[config.mk]
export PLATFORM = ihp-sg13g2
export DESIGN_NAME = pc_unit_flat
export DESIGN_NICKNAME = d
export VERILOG_FILES = /design/src/rtl/pc_pkg.sv /design/src/rtl/pc_unit_if.sv /design/src/rtl/pc_redirect_buf.sv /design/src/rtl/pc_unit.sv /design/src/flat_wrapper.sv
export SDC_FILE = /design/constraint.sdc
export NUM_CORES = 1
export LEC_CHECK = 0
export CORE_ASPECT_RATIO = 0.7
export CORE_MARGIN = 25
export CORE_UTILIZATION = 55
export DETAILED_ROUTE_END_ITERATION = 8
export DONT_BUFFER_PORTS = 1
export PLACE_DENSITY = 0.72
export RECOVER_POWER = 25
export SETUP_SLACK_MARGIN = 0.02
export SYNTH_ARGS = -nofsm -noshare
export SYNTH_HDL_FRONTEND = slang
export SYNTH_SLANG_ARGS = --single-unit
[constraint.sdc]
create_clock -name Clk -period 1.51 [get_ports Clk]
set_input_delay 0.151 -clock Clk [delete_from_list [all_inputs] [get_ports Clk]]
set_output_delay 0.151 -clock Clk [all_outputs]
set_load 0.005 [all_outputs]
[src/rtl/pc_pkg.sv]
// Shared defaults and next-PC source encoding for the IF-stage program counter.
package pc_pkg;

  localparam logic [31:0] RESET_VEC_DEF  = 32'h0000_3000;
  localparam logic [31:0] EXC_VEC_DEF    = 32'h0000_4180;
  localparam logic [31:0] IMEM_BASE_DEF  = 32'h0000_3000;
  localparam int unsigned IMEM_BYTES_DEF = 16384;

  typedef enum logic [2:0] {
    NPC_EXC,
    NPC_ERET,
    NPC_BR,
    NPC_PEND,
    NPC_SEQ,
    NPC_HOLD
  } npc_src_e;

endpackage

[src/rtl/pc_unit_if.sv]
// Control/redirect inputs and fetch-address outputs of the program-counter unit.
interface pc_unit_if #(
  parameter int WIDTH = 32
);
  logic             En;
  logic             Br;
  logic [WIDTH-1:0] BrTarget;
  logic             Exc;
  logic             Eret;
  logic [WIDTH-1:0] Epc;
  logic [WIDTH-1:0] Out;
  logic [WIDTH-1:0] OutPlus4;
  logic             PendValid;
  logic             FetchErr;

  modport master (
    output En, Br, BrTarget, Exc, Eret, Epc,
    input  Out, OutPlus4, PendValid, FetchErr
  );

  modport slave (
    input  En, Br, BrTarget, Exc, Eret, Epc,
    output Out, OutPlus4, PendValid, FetchErr
  );
endinterface

[src/rtl/pc_redirect_buf.sv]
// One-entry buffer holding a redirect target that arrived while fetch was stalled.
module pc_redirect_buf #(
  parameter int WIDTH = 32
) (
  input  logic             i_clk,
  input  logic             i_rst_n,
  input  logic             i_load,
  input  logic             i_clr,
  input  logic [WIDTH-1:0] i_target,
  output logic             o_valid,
  output logic [WIDTH-1:0] o_target
);

  logic             r_valid;
  logic [WIDTH-1:0] r_target;

  // Clear wins over load; the target itself is qualified by r_valid so it needs no reset.
  always_ff @(posedge i_clk or negedge i_rst_n) begin
    if (!i_rst_n)    r_valid <= 1'b0;
    else if (i_clr)  r_valid <= 1'b0;
    else if (i_load) r_valid <= 1'b1;
  end

  always_ff @(posedge i_clk) begin
    if (i_load) r_target <= i_target;
  end

  assign o_valid  = r_valid;
  assign o_target = r_target;

endmodule

[src/rtl/pc_unit.sv]
// IF-stage program counter: prioritised next-PC selection, stall-time redirect
// buffering and fetch-window error flag.
module pc_unit
  import pc_pkg::*;
#(
  parameter int             WIDTH      = 32,
  parameter logic [WIDTH-1:0] RESET_VEC  = WIDTH'(RESET_VEC_DEF),
  parameter logic [WIDTH-1:0] EXC_VEC    = WIDTH'(EXC_VEC_DEF),
  parameter logic [WIDTH-1:0] IMEM_BASE  = WIDTH'(IMEM_BASE_DEF),
  parameter int unsigned    IMEM_BYTES = IMEM_BYTES_DEF
) (
  input  logic        Clk,
  input  logic        Reset,
  pc_unit_if.slave    bus
);

  logic [WIDTH-1:0] r_pc;
  logic [WIDTH-1:0] w_next;
  logic [WIDTH-1:0] w_plus4;
  logic [WIDTH-1:0] w_pend_target;
  logic             w_pend_valid;
  logic             w_buf_load;
  logic             w_buf_clr;
  npc_src_e         w_src;

  logic [WIDTH:0]   w_pc_ext;
  logic [WIDTH:0]   w_lo_ext;
  logic [WIDTH:0]   w_hi_ext;

  assign w_plus4 = r_pc + WIDTH'(4);

  always_comb begin
    w_src = NPC_HOLD;
    if (bus.Exc)            w_src = NPC_EXC;
    else if (bus.Eret)      w_src = NPC_ERET;
    else if (bus.En) begin
      if (bus.Br)           w_src = NPC_BR;
      else if (w_pend_valid) w_src = NPC_PEND;
      else                  w_src = NPC_SEQ;
    end
  end

  always_comb begin
    w_next = r_pc;
    case (w_src)
      NPC_EXC:  w_next = EXC_VEC;
      NPC_ERET: w_next = bus.Epc;
      NPC_BR:   w_next = bus.BrTarget;
      NPC_PEND: w_next = w_pend_target;
      NPC_SEQ:  w_next = w_plus4;
      default:  w_next = r_pc;
    endcase
  end

  // Any taken PC update empties the buffer; only a stalled, un-preempted Br fills it.
  assign w_buf_clr  = bus.Exc | bus.Eret | bus.En;
  assign w_buf_load = ~bus.Exc & ~bus.Eret & ~bus.En & bus.Br;

  pc_redirect_buf #(.WIDTH(WIDTH)) u_buf (
    .i_clk    (Clk),
    .i_rst_n  (Reset),
    .i_load   (w_buf_load),
    .i_clr    (w_buf_clr),
    .i_target (bus.BrTarget),
    .o_valid  (w_pend_valid),
    .o_target (w_pend_target)
  );

  always_ff @(posedge Clk or negedge Reset) begin
    if (!Reset) r_pc <= RESET_VEC;
    else        r_pc <= w_next;
  end

  // Window bound is one bit wider so IMEM_BASE + IMEM_BYTES cannot wrap.
  assign w_pc_ext = {1'b0, r_pc};
  assign w_lo_ext = {1'b0, IMEM_BASE};
  assign w_hi_ext = {1'b0, IMEM_BASE} + (WIDTH+1)'(IMEM_BYTES);

  assign bus.Out       = r_pc;
  assign bus.OutPlus4  = w_plus4;
  assign bus.PendValid = w_pend_valid;
  assign bus.FetchErr  = (|r_pc[1:0]) | (w_pc_ext < w_lo_ext) | (w_pc_ext >= w_hi_ext);

endmodule

[src/flat_wrapper.sv]
// flat-port wrapper written by rule: the top's interface ports become plain ports
module pc_unit_flat import pc_pkg::*;
#(
  parameter int             WIDTH      = 32,
  parameter logic [WIDTH-1:0] RESET_VEC  = WIDTH'(RESET_VEC_DEF),
  parameter logic [WIDTH-1:0] EXC_VEC    = WIDTH'(EXC_VEC_DEF),
  parameter logic [WIDTH-1:0] IMEM_BASE  = WIDTH'(IMEM_BASE_DEF),
  parameter int unsigned    IMEM_BYTES = IMEM_BYTES_DEF
)
  (Clk, Reset, bus_En, bus_Br, bus_BrTarget, bus_Exc, bus_Eret, bus_Epc, bus_Out, bus_OutPlus4, bus_PendValid, bus_FetchErr);
  pc_unit_if #(.WIDTH(WIDTH)) bus_i ();
  input  logic Clk;
  input  logic Reset;
  input wire logic [$bits(bus_i.En)-1:0] bus_En;
  input wire logic [$bits(bus_i.Br)-1:0] bus_Br;
  input wire logic [$bits(bus_i.BrTarget)-1:0] bus_BrTarget;
  input wire logic [$bits(bus_i.Exc)-1:0] bus_Exc;
  input wire logic [$bits(bus_i.Eret)-1:0] bus_Eret;
  input wire logic [$bits(bus_i.Epc)-1:0] bus_Epc;
  output wire logic [$bits(bus_i.Out)-1:0] bus_Out;
  output wire logic [$bits(bus_i.OutPlus4)-1:0] bus_OutPlus4;
  output wire logic [$bits(bus_i.PendValid)-1:0] bus_PendValid;
  output wire logic [$bits(bus_i.FetchErr)-1:0] bus_FetchErr;
  assign bus_i.En = bus_En;
  assign bus_i.Br = bus_Br;
  assign bus_i.BrTarget = bus_BrTarget;
  assign bus_i.Exc = bus_Exc;
  assign bus_i.Eret = bus_Eret;
  assign bus_i.Epc = bus_Epc;
  assign bus_Out = bus_i.Out;
  assign bus_OutPlus4 = bus_i.OutPlus4;
  assign bus_PendValid = bus_i.PendValid;
  assign bus_FetchErr = bus_i.FetchErr;
  pc_unit #(.WIDTH(WIDTH), .RESET_VEC(RESET_VEC), .EXC_VEC(EXC_VEC), .IMEM_BASE(IMEM_BASE), .IMEM_BYTES(IMEM_BYTES)) u_core (.Clk(Clk), .Reset(Reset), .bus(bus_i));
endmodule
# Yosys cells after proc, flatten, opt, wreduce, memory -nomap -nowiden
# Index checks and enable logic that the tools add are counted.
[word_totals] register_bits=65 elab_cells=32
[classes] addsub=1 n_lt_le_gt_ge=2 eq_ne=4 muxes=8 bitwise=10 n_reduce_logical=4
[ops] operator="$pmux 32 s5" n=1
[ops] operator="$add 32x3->32 const B" n=1
[ops] operator="$ge 32x15->1 const B" n=1
[ops] operator="$lt 32x14->1 const B" n=1
[ops] operator="$mux 3" n=5
[ops] operator="$eq 3x2->1 const B" n=2
[ops] operator="$reduce_bool 5->1" n=1
[ops] operator="$or 1x1->1" n=4
[ops] operator="$and 1x1->1" n=3
[ops] operator="$eq 3x1->1 const B" n=1
[ops] operator="$eq 3x3->1 const B" n=1
[ops] operator="$logic_not 3->1" n=1
[ops] operator="$not 1->1" n=3
[ops] operator="$mux 1" n=2
[ops] operator="$reduce_bool 2->1" n=1
[ops] operator="$reduce_or 2->1" n=1

# Longest topological paths before layout
# Gate-level depths: netlist of the first run.
[logic_depth] ltp_word=7 ltp_mapped=9

# Cells and area by module
# A second synthesis of the first run with hierarchy kept.
[unflattened] cells_unflattened=512 area_unflattened_um2=8044.4
[by_module_without_submodules] mod="pc_unit" n_inst=1 cells_each=440 area_each_um2=5638.6 seq_area_each_um2=1567.6
[by_module_without_submodules] mod="pc_redirect_buf" n_inst=1 cells_each=72 area_each_um2=2405.9 seq_area_each_um2=1616.6

# Worst setup path after synthesis of the first run
# OpenSTA, ideal clock, no wires.
[synth_path] kind="reg-to-reg" startpoint="reg u_core.r_pc[2] (netlist: u_core.bus.Out[2])" endpoint="reg u_core.r_pc[31] (netlist: u_core.bus.Out[31])" setup_time_ns=0.127 arrival_ns=1.246 path_slack_ns=0.137 stages_incl_launch_ff=8 synth_period_minus_slack_ns=1.373 path_cell_list="dfrbpq_1 buf_8 nand4_1 buf_4 nor4_2 nand4_1 a21o_1 a22oi_1"
[synth_via] elab_chain_cells=2
[synth_rtl] element="from (decl)" line="pc_unit.sv:17" text="logic [WIDTH-1:0] r_pc;"
[synth_rtl] element="from (signal assigned)" line="pc_unit.sv:71" text="else r_pc <= w_next;"
[synth_rtl] element="$add 32x3->32" line="pc_unit.sv:30" text="assign w_plus4 = r_pc + WIDTH'(4);"
[synth_rtl] element="$pmux 32 s5" line="pc_unit.sv:45" text="case (w_src)"
# Every way passes these cells.
# A chain may end at the register's enable or synchronous reset.

# Final worst setup path of the first run
[layout_path] startpoint="reg u_core.r_pc[5] (netlist: u_core.bus.Out[5])" endpoint="out bus_OutPlus4[28]"
[layout_via] elab_chain_cells=1
[layout_rtl] element="$add 32x3->32" line="pc_unit.sv:30"
[layout_rtl] element="to (decl)" line="flat_wrapper.sv:21" text="output wire logic [$bits(bus_i.OutPlus4)-1:0] bus_OutPlus4;"
# Every way passes these cells.

==> flow_metrics.py, run 1 <==
metrics = {
    "timing": {
        "setup_viol": 15,
        "fmax_mhz": 618,
        "hold_violations": 0,
        "slew_headroom_pct": 87.7,
        "worstMarginPinSlew_ns": 0.308,
        "setup_ws_ns": -0.109,
        "fin_hold_ws_ns": 0.00736,
        "finalCriticalPeriod_ns": 1.62,
        "fin_skew_ns": 0.00459,
        "grt_setup_unrepaired": "true",
        "slew_viol_final": 0,
        "period_share_pct": 107,
        "drv_fanout": 1,
    },
    "synth": {
        "yosysSeqAreaShare_pct": 41.6,
        "syn_area_sq_um": 7660,
        "ys_types": 31,
        "synth-warning-count": 1,
        "syn_avg_cell_area_sq_um": 15.4,
        "synthCells": 498,
        "ys_ff_latch": 65,
    },
    "cells_and_area": {
        "drive_gt1_share_pct": 10.5,
        "finalNetCount": 716,
        "area_growth_pct": 30.8,
        "fillers": 561,
        "antennaDiodeCount": 0,
        "multi_input_area_sq_um": 4060,
        "regArea_sq_um": 3190,
    },
    "route": {
        "num_vias": 4495,
        "wl_metal4_mm": 1.22,
        "ant_nets": 0,
        "via_per_inst": 6.82,
        "drtIter0Drc": 461,
        "wire_per_inst_microns": 35.3,
        "drcViolationCount": 0,
        "wl_metal2_mm": 11.2,
        "finalWirelength_mm": 23.3,
        "wl_metal3_mm": 10.9,
        "dr.pass1.iters": 5,
    },
    "outcome": {
        "failed_checks": "max-fanout violations, negative setup slack",
        "status": "complete, but fails checks",
    },
    "place": {
        "port_buffers": 0,
        "place_ws_ns": -0.0172,
        "finalWeightedCongestion": 0.554,
        "dp_hpwl_mm": 16.9,
    },
    "cts": {
        "cts_sinks": 65,
        "clkLatencyLatePin_ns": 0.30,
        "numCtsBuffers": 17,
        "clkTransAtPathRegs_ns": 0.03,
        "cts_tree": "done",
        "clockBufferDepth": 2,
        "h-tree-depth": 4,
        "cts-root-buf": "buf_8",
    },
    "global_route": {
        "antenna_found_initial": 0,
        "grt_pass1_wl_mm": 32.9,
        "track_usage_pct": 10.6,
        "gr-total-overflow": 0,
        "grt_pass1_vias": 4331,
        "grt_max_degree": 33,
    },
    "power": {
        "power_mw": 5.61,
        "powerDensity_nw_per_um2": 560,
        "ir_drop_v": 0.0105,
        "power.leakage_nw": 282,
    },
    "setup_path": {
        "cp_slowest_cell": "or4_1",
        "required_ns": 1.36,
        "endpoint_kind": "output pin",
        "start_kind": "flip-flop",
        "path_class": "reg2out",
        "crit_chain": "nand4_1 -> buf_2 -> buf_2 -> or4_1 -> buf_8 -> nor4_2 -> buf_2 -> xnor2_1",
        "path_common_cell": "buf_2",
        "arrival_ns": 1.47,
        "cpPeakStageDelay_ns": 0.19,
        "worst-path-max-fanout": 5,
    },
    "die": {
        "start_util_pct": 57.8,
        "rows": 25,
        "die_width_microns": 191,
        "dieHeight_microns": 149,
        "nWellTaps": 0,
        "die_area_sq_um": 28400,
        "core-area_sq_um": 13200,
        "io_pins": 136,
    },
    "run": {
        "cap_violations": 0,
    },
    "worst_hold_path": {
        "hp-class": "in2reg",
    },
}
==> synthesized netlist by cell type <==
cell type | n | area [sq um]
dfrbpq_1 | 65 | 3180
buf_1 | 44 | 319
a21oi_1 | 37 | 336
nand3_1 | 37 | 336
nand2_1 | 34 | 247
mux2_1 | 33 | 599
inv_1 | 28 | 152
xnor2_1 | 25 | 363
nor2_1 | 24 | 174
nand4_1 | 23 | 250
o21ai_1 | 21 | 191
a22oi_1 | 20 | 217
a221oi_1 | 18 | 261
a21o_1 | 12 | 152
nor3_1 | 11 | 99.8
nor4_1 | 11 | 120
and2_1 | 7 | 63.5
and3_1 | 7 | 88.9
or2_1 | 7 | 63.5
and4_1 | 6 | 87.1
nor2b_1 | 6 | 54.4
nand3b_1 | 4 | 50.8
buf_2 | 3 | 27.2
or3_1 | 3 | 38.1
xor2_1 | 3 | 43.5
buf_8 | 2 | 47.2
nand2b_1 | 2 | 18.1
or4_1 | 2 | 29.0
buf_4 | 1 | 14.5
nor4_2 | 1 | 21.8
tiehi | 1 | 7.26
==> where the power goes <==
group          switching, mW  internal (mW)
combinational          0.287          0.267
sequential             0.108           2.63
clock                  0.705           1.61
total                   1.10           4.51
==> worst paths after layout <==
check,start,to,slack (ns),cells past startpoint
max,u_core.bus.Out[5]$_DFFE_PN0P_,bus_OutPlus4[28],-0.11,8
min,bus_Br,u_core.u_buf.o_valid$_DFFE_PN0P_,0.007,2
max reg2reg,u_core.bus.Out[8]$_DFFE_PN0P_,u_core.bus.Out[31]$_DFFE_PN0P_,0.05,8
min reg2reg,u_core.u_buf.o_target[12]$_DFFE_PP_,u_core.u_buf.o_target[12]$_DFFE_PP_,0.32,1
max in group asynchronous,Reset,u_core.bus.Out[23]$_DFFE_PN0P_,0.39,4
min in group asynchronous,Reset,u_core.bus.Out[28]$_DFFE_PN0P_,0.36,1
==> layer usage <==
layer   GRT usage (%)  part of all wire [%]  up-vias
Metal1              -                     -     2122
Metal2           26.0                    48     2122
Metal3           17.4                    47      249
Metal4          0.127                   5.3        2
Metal5              0                 0.082        -
==> worst max-delay path, delay by kind of cell (launching register included) <==
| family | cells | cell delay, ns |
|---|---|---|
| flip-flops | 1 | 0.18 |
| buffers and inverters | 4 | 0.42 |
| XOR/XNOR | 1 | 0.13 |
| AND/OR/NAND/NOR | 3 | 0.44 |
==> final cells by class <==
class / count / area share, %
multi-input cells: 354 / 40.6
flip-flops and latches: 65 / 31.8
repair buffers: 148 / 15.5
clock buffers: 17 / 7.48
tie cells: 32 / 2.32
inverters: 28 / 1.52
clock inverters: 15 / 0.815
==> cell families (layout without fill, tap and decap cells) <==
group / Yosys count / after routing / share of synthesized area, %
and+or+nand+nor: 185 / 185 / 22.8
xor gates and xnor gates: 28 / 28 / 5.31
muxes: 33 / 33 / 7.82
AOI/OAI and AO/OA: 108 / 108 / 15.1
other: 1 / 32 / 0.0948
DFF: 65 / 65 / 41.6
buffers and inverters: 78 / 208 / 7.32
==> registers in the layout, summed over array words and instances (netlist names) <==
| register | cells |
|---|---|
| u_core.u_buf.o_target | 32 |
| u_core.bus.Out | 32 |
| u_core.u_buf.o_valid | 1 |
==> cell usage in the layout, fill, tap and decap left out, types with 19 or more instances in the layout <==
cell type / n
buf_1: 84
o21ai_1: 21
xnor2_1: 25
a21oi_1: 36
mux2_1: 33
nand3_1: 37
dlygate4sd3_1: 38
dfrbpq_1: 63
inv_1: 43
nand2_1: 33
a22oi_1: 20
tiehi: 32
buf_2: 19
nand4_1: 23
==> timing repair <==
action,in CTS,in global routing
endpoints found under the setup margin,24,32
hold buffers,36,2
setup buffers,29,18
pin swaps,25,32
gates resized for setup,27,16
endpoints found under the hold margin,66,2
==> per-stage QoR <==
step / cell area (sq um) / std cells / utilization (%) / TNS, ns
floorplan: 7880 / 529 / - / 0
global placement: 8000 / 546 / 60.4 / 0
detailed placement: 8000 / 546 / 60.4 / -0.0172
CTS: 9790 / 643 / 73.9 / -0.427
global route: 10000 / 659 / 75.6 / -2.45
finish: 10000 / 659 / 75.6 / -0.760
Note: power is estimated with default switching activity, not from simulation.
==> inputs of run 2 (changes only) <==
--- a/config.mk
+++ b/config.mk
@@ -16,3 +16,4 @@
 export SYNTH_ARGS = -nofsm -noshare
 export SYNTH_HDL_FRONTEND = slang
 export SYNTH_SLANG_ARGS = --single-unit
+export TNS_END_PERCENT = 50
==> run 2 against run 1 <==
The run still ends with max-fanout violations, negative setup slack unresolved; critical path type unchanged; sequential share of layout area increased by 0.24 points; largest power group unchanged; hold slack improved by 0.00079 ns; critical endpoint is now bus_OutPlus4[27]; clock skew about the same; final cell count decreased by 0.61%.
==> flow_metrics.py, run 2 (synthesis gave the netlist of run 1 again) <==
metrics = {
    "power": {
        "switchingPower_mw": 1.09,
        "power.leakage_nw": 283,
        "p_sw_share_pct": 19.5,
        "intPower_mw": 4.50,
        "combPwrFrac_pct": 9.8,
        "ir_drop_v": 0.0118,
        "powerDensity_nw_per_um2": 563,
        "power_frac_seq_pct": 48.9,
        "power_frac_clock_pct": 41.3,
    },
    "timing": {
        "slew_headroom_pct": 87.1,
        "fin_hold_ws_ns": 0.00816,
        "setup_ws_ns": -0.0970,
        "hold_violations": 0,
        "fmax_mhz": 622,
        "drv_fanout": 1,
        "worstMarginPinSlew_ns": 0.323,
        "period_share_pct": 106,
        "slew_viol_final": 0,
        "grt_setup_unrepaired": "true",
        "setup_viol": 18,
        "fin_skew_ns": 0.00438,
        "finalCriticalPeriod_ns": 1.61,
    },
    "global_route": {
        "antenna_found_initial": 0,
        "track_usage_pct": 10.6,
        "gr-total-overflow": 0,
        "grt_pass1_wl_mm": 32.8,
        "grt-busiest-layer": "Metal2",
        "grt_pass1_vias": 4320,
        "use_metal4_pct": 0.127,
        "use_metal2_pct": 25.9,
        "grt_max_degree": 33,
        "gr-usage-metal3_pct": 17.4,
    },
    "die": {
        "die_width_microns": 191,
        "die_area_sq_um": 28400,
        "core-area_sq_um": 13200,
        "start_util_pct": 57.8,
        "nWellTaps": 0,
        "rows": 25,
        "io_pins": 136,
        "dieHeight_microns": 149,
    },
    "setup_path": {
        "endpoint_kind": "output pin",
        "start_kind": "flip-flop",
        "crit_buf_inv": 2,
        "worst-path-max-fanout": 5,
        "cpPeakStageDelay_ns": 0.23,
        "crit_chain": "nand4_1 -> buf_2 -> or2_1 -> nor4_2 -> buf_2 -> xnor2_1",
        "path_class": "reg2out",
        "arrival_ns": 1.46,
        "path_delay_family": "simple AND/OR/NAND/NOR gates",
        "required_ns": 1.36,
        "path_common_cell": "buf_2",
        "cp_slowest_cell": "dfrbpq_1",
    },
    "cells_and_area": {
        "final_common_cell": "buf_1",
        "finalNetCount": 712,
        "drive_gt1_share_pct": 9.47,
        "fin_area_sq_um": 9930,
        "antennaDiodeCount": 0,
        "fillers": 577,
        "most-common-layout-cells": "buf_1, dfrbpq_1, inv_1",
        "area_growth_pct": 29.7,
    },
    "place": {
        "port_buffers": 0,
        "place_area_sq_um": 8000,
        "dp_hpwl_mm": 16.9,
        "finalWeightedCongestion": 0.554,
    },
    "route": {
        "wire_per_inst_microns": 35.4,
        "drtIter0Drc": 360,
        "num_vias": 4435,
        "finalWirelength_mm": 23.2,
        "drcViolationCount": 0,
        "via_per_inst": 6.77,
        "wl_metal4_mm": 1.06,
        "dr.pass1.iters": 5,
        "wl_metal2_mm": 11.3,
        "wl_metal3_mm": 10.9,
        "ant_nets": 0,
    },
    "outcome": {
        "status": "complete, but fails checks",
        "failed_checks": "max-fanout violations, negative setup slack",
    },
    "cts": {
        "clkLatencyLatePin_ns": 0.29,
        "clockBufferDepth": 2,
        "cts_sinks": 65,
        "numCtsBuffers": 17,
        "cts_tree": "done",
        "h-tree-depth": 4,
        "clkTransAtPathRegs_ns": 0.03,
        "cts-root-buf": "buf_8",
    },
    "worst_hold_path": {
        "hp-class": "in2reg",
    },
    "run": {
        "cap_violations": 0,
    },
}
[run 2: metal layers]
layer   vias up  part of all wire, %
Metal5        -                 0.18
Metal4        7                  4.5
Metal3      196                   47
Metal2     2120                   49
Metal1     2112                    -
[run 2: worst paths after layout]
check                                               startpoint  cells after the start  slack [ns]                                   to
max in group asynchronous                                Reset                      4        0.39       u_core.bus.Out[20]$_DFFE_PN0P_
hold / removal                                          bus_Br                      2       0.008     u_core.u_buf.o_valid$_DFFE_PN0P_
hold reg to reg            u_core.u_buf.o_target[12]$_DFFE_PP_                      1        0.32  u_core.u_buf.o_target[12]$_DFFE_PP_
min in group asynchronous                                Reset                      1        0.36       u_core.bus.Out[28]$_DFFE_PN0P_
setup reg to reg                 u_core.bus.Out[5]$_DFFE_PN0P_                     10       -0.03       u_core.bus.Out[26]$_DFFE_PN0P_
setup / recovery                u_core.bus.Out[16]$_DFFE_PN0P_                      6        -0.1                     bus_OutPlus4[27]
[run 2: final cells by class]
| class | count | area, sq um | share of cell area, % |
|---|---|---|---|
| clock buffer | 17 | 749 | 7.54 |
| clock inverter | 15 | 81.6 | 0.822 |
| inverter | 28 | 152 | 1.53 |
| multi-input combinational | 354 | 4040 | 40.7 |
| sequential | 65 | 3190 | 32.1 |
| tie | 32 | 232 | 2.34 |
| timing repair buffer | 144 | 1490 | 15.0 |
[run 2: power groups by stage]
stage	Clock (mW)	Sequential (mW)	Combinational, mW
global placement	0	2.74	0.435
global route	2.40	2.75	0.597
CTS	2.31	2.73	0.527
detailed placement	0	2.75	0.446
floorplan	0	2.72	0.336
finish	2.31	2.73	0.548
[run 2: stage by stage]
stage	TNS [ns]	worst slack (ns)	power [mW]	instances	utilization [%]
detailed placement	-0.0172	-0.0172	3.19	546	60.4
finish	-0.887	-0.0970	5.59	655	75.0
global route	-3.05	-0.206	5.75	655	75.0
global placement	0	0.0747	3.18	546	60.4
CTS	-0.483	-0.0719	5.57	641	73.4
floorplan	0	0.137	3.05	529	-
[run 2: what timing repair did]
action                                  CTS  global route
endpoints found under the setup margin   24            32
endpoints found under the hold margin    66             2
cloned                                    0             0
resized for setup                        18            17
pin swaps                                20            25
setup buffers                            27            14
hold buffers                             36             2
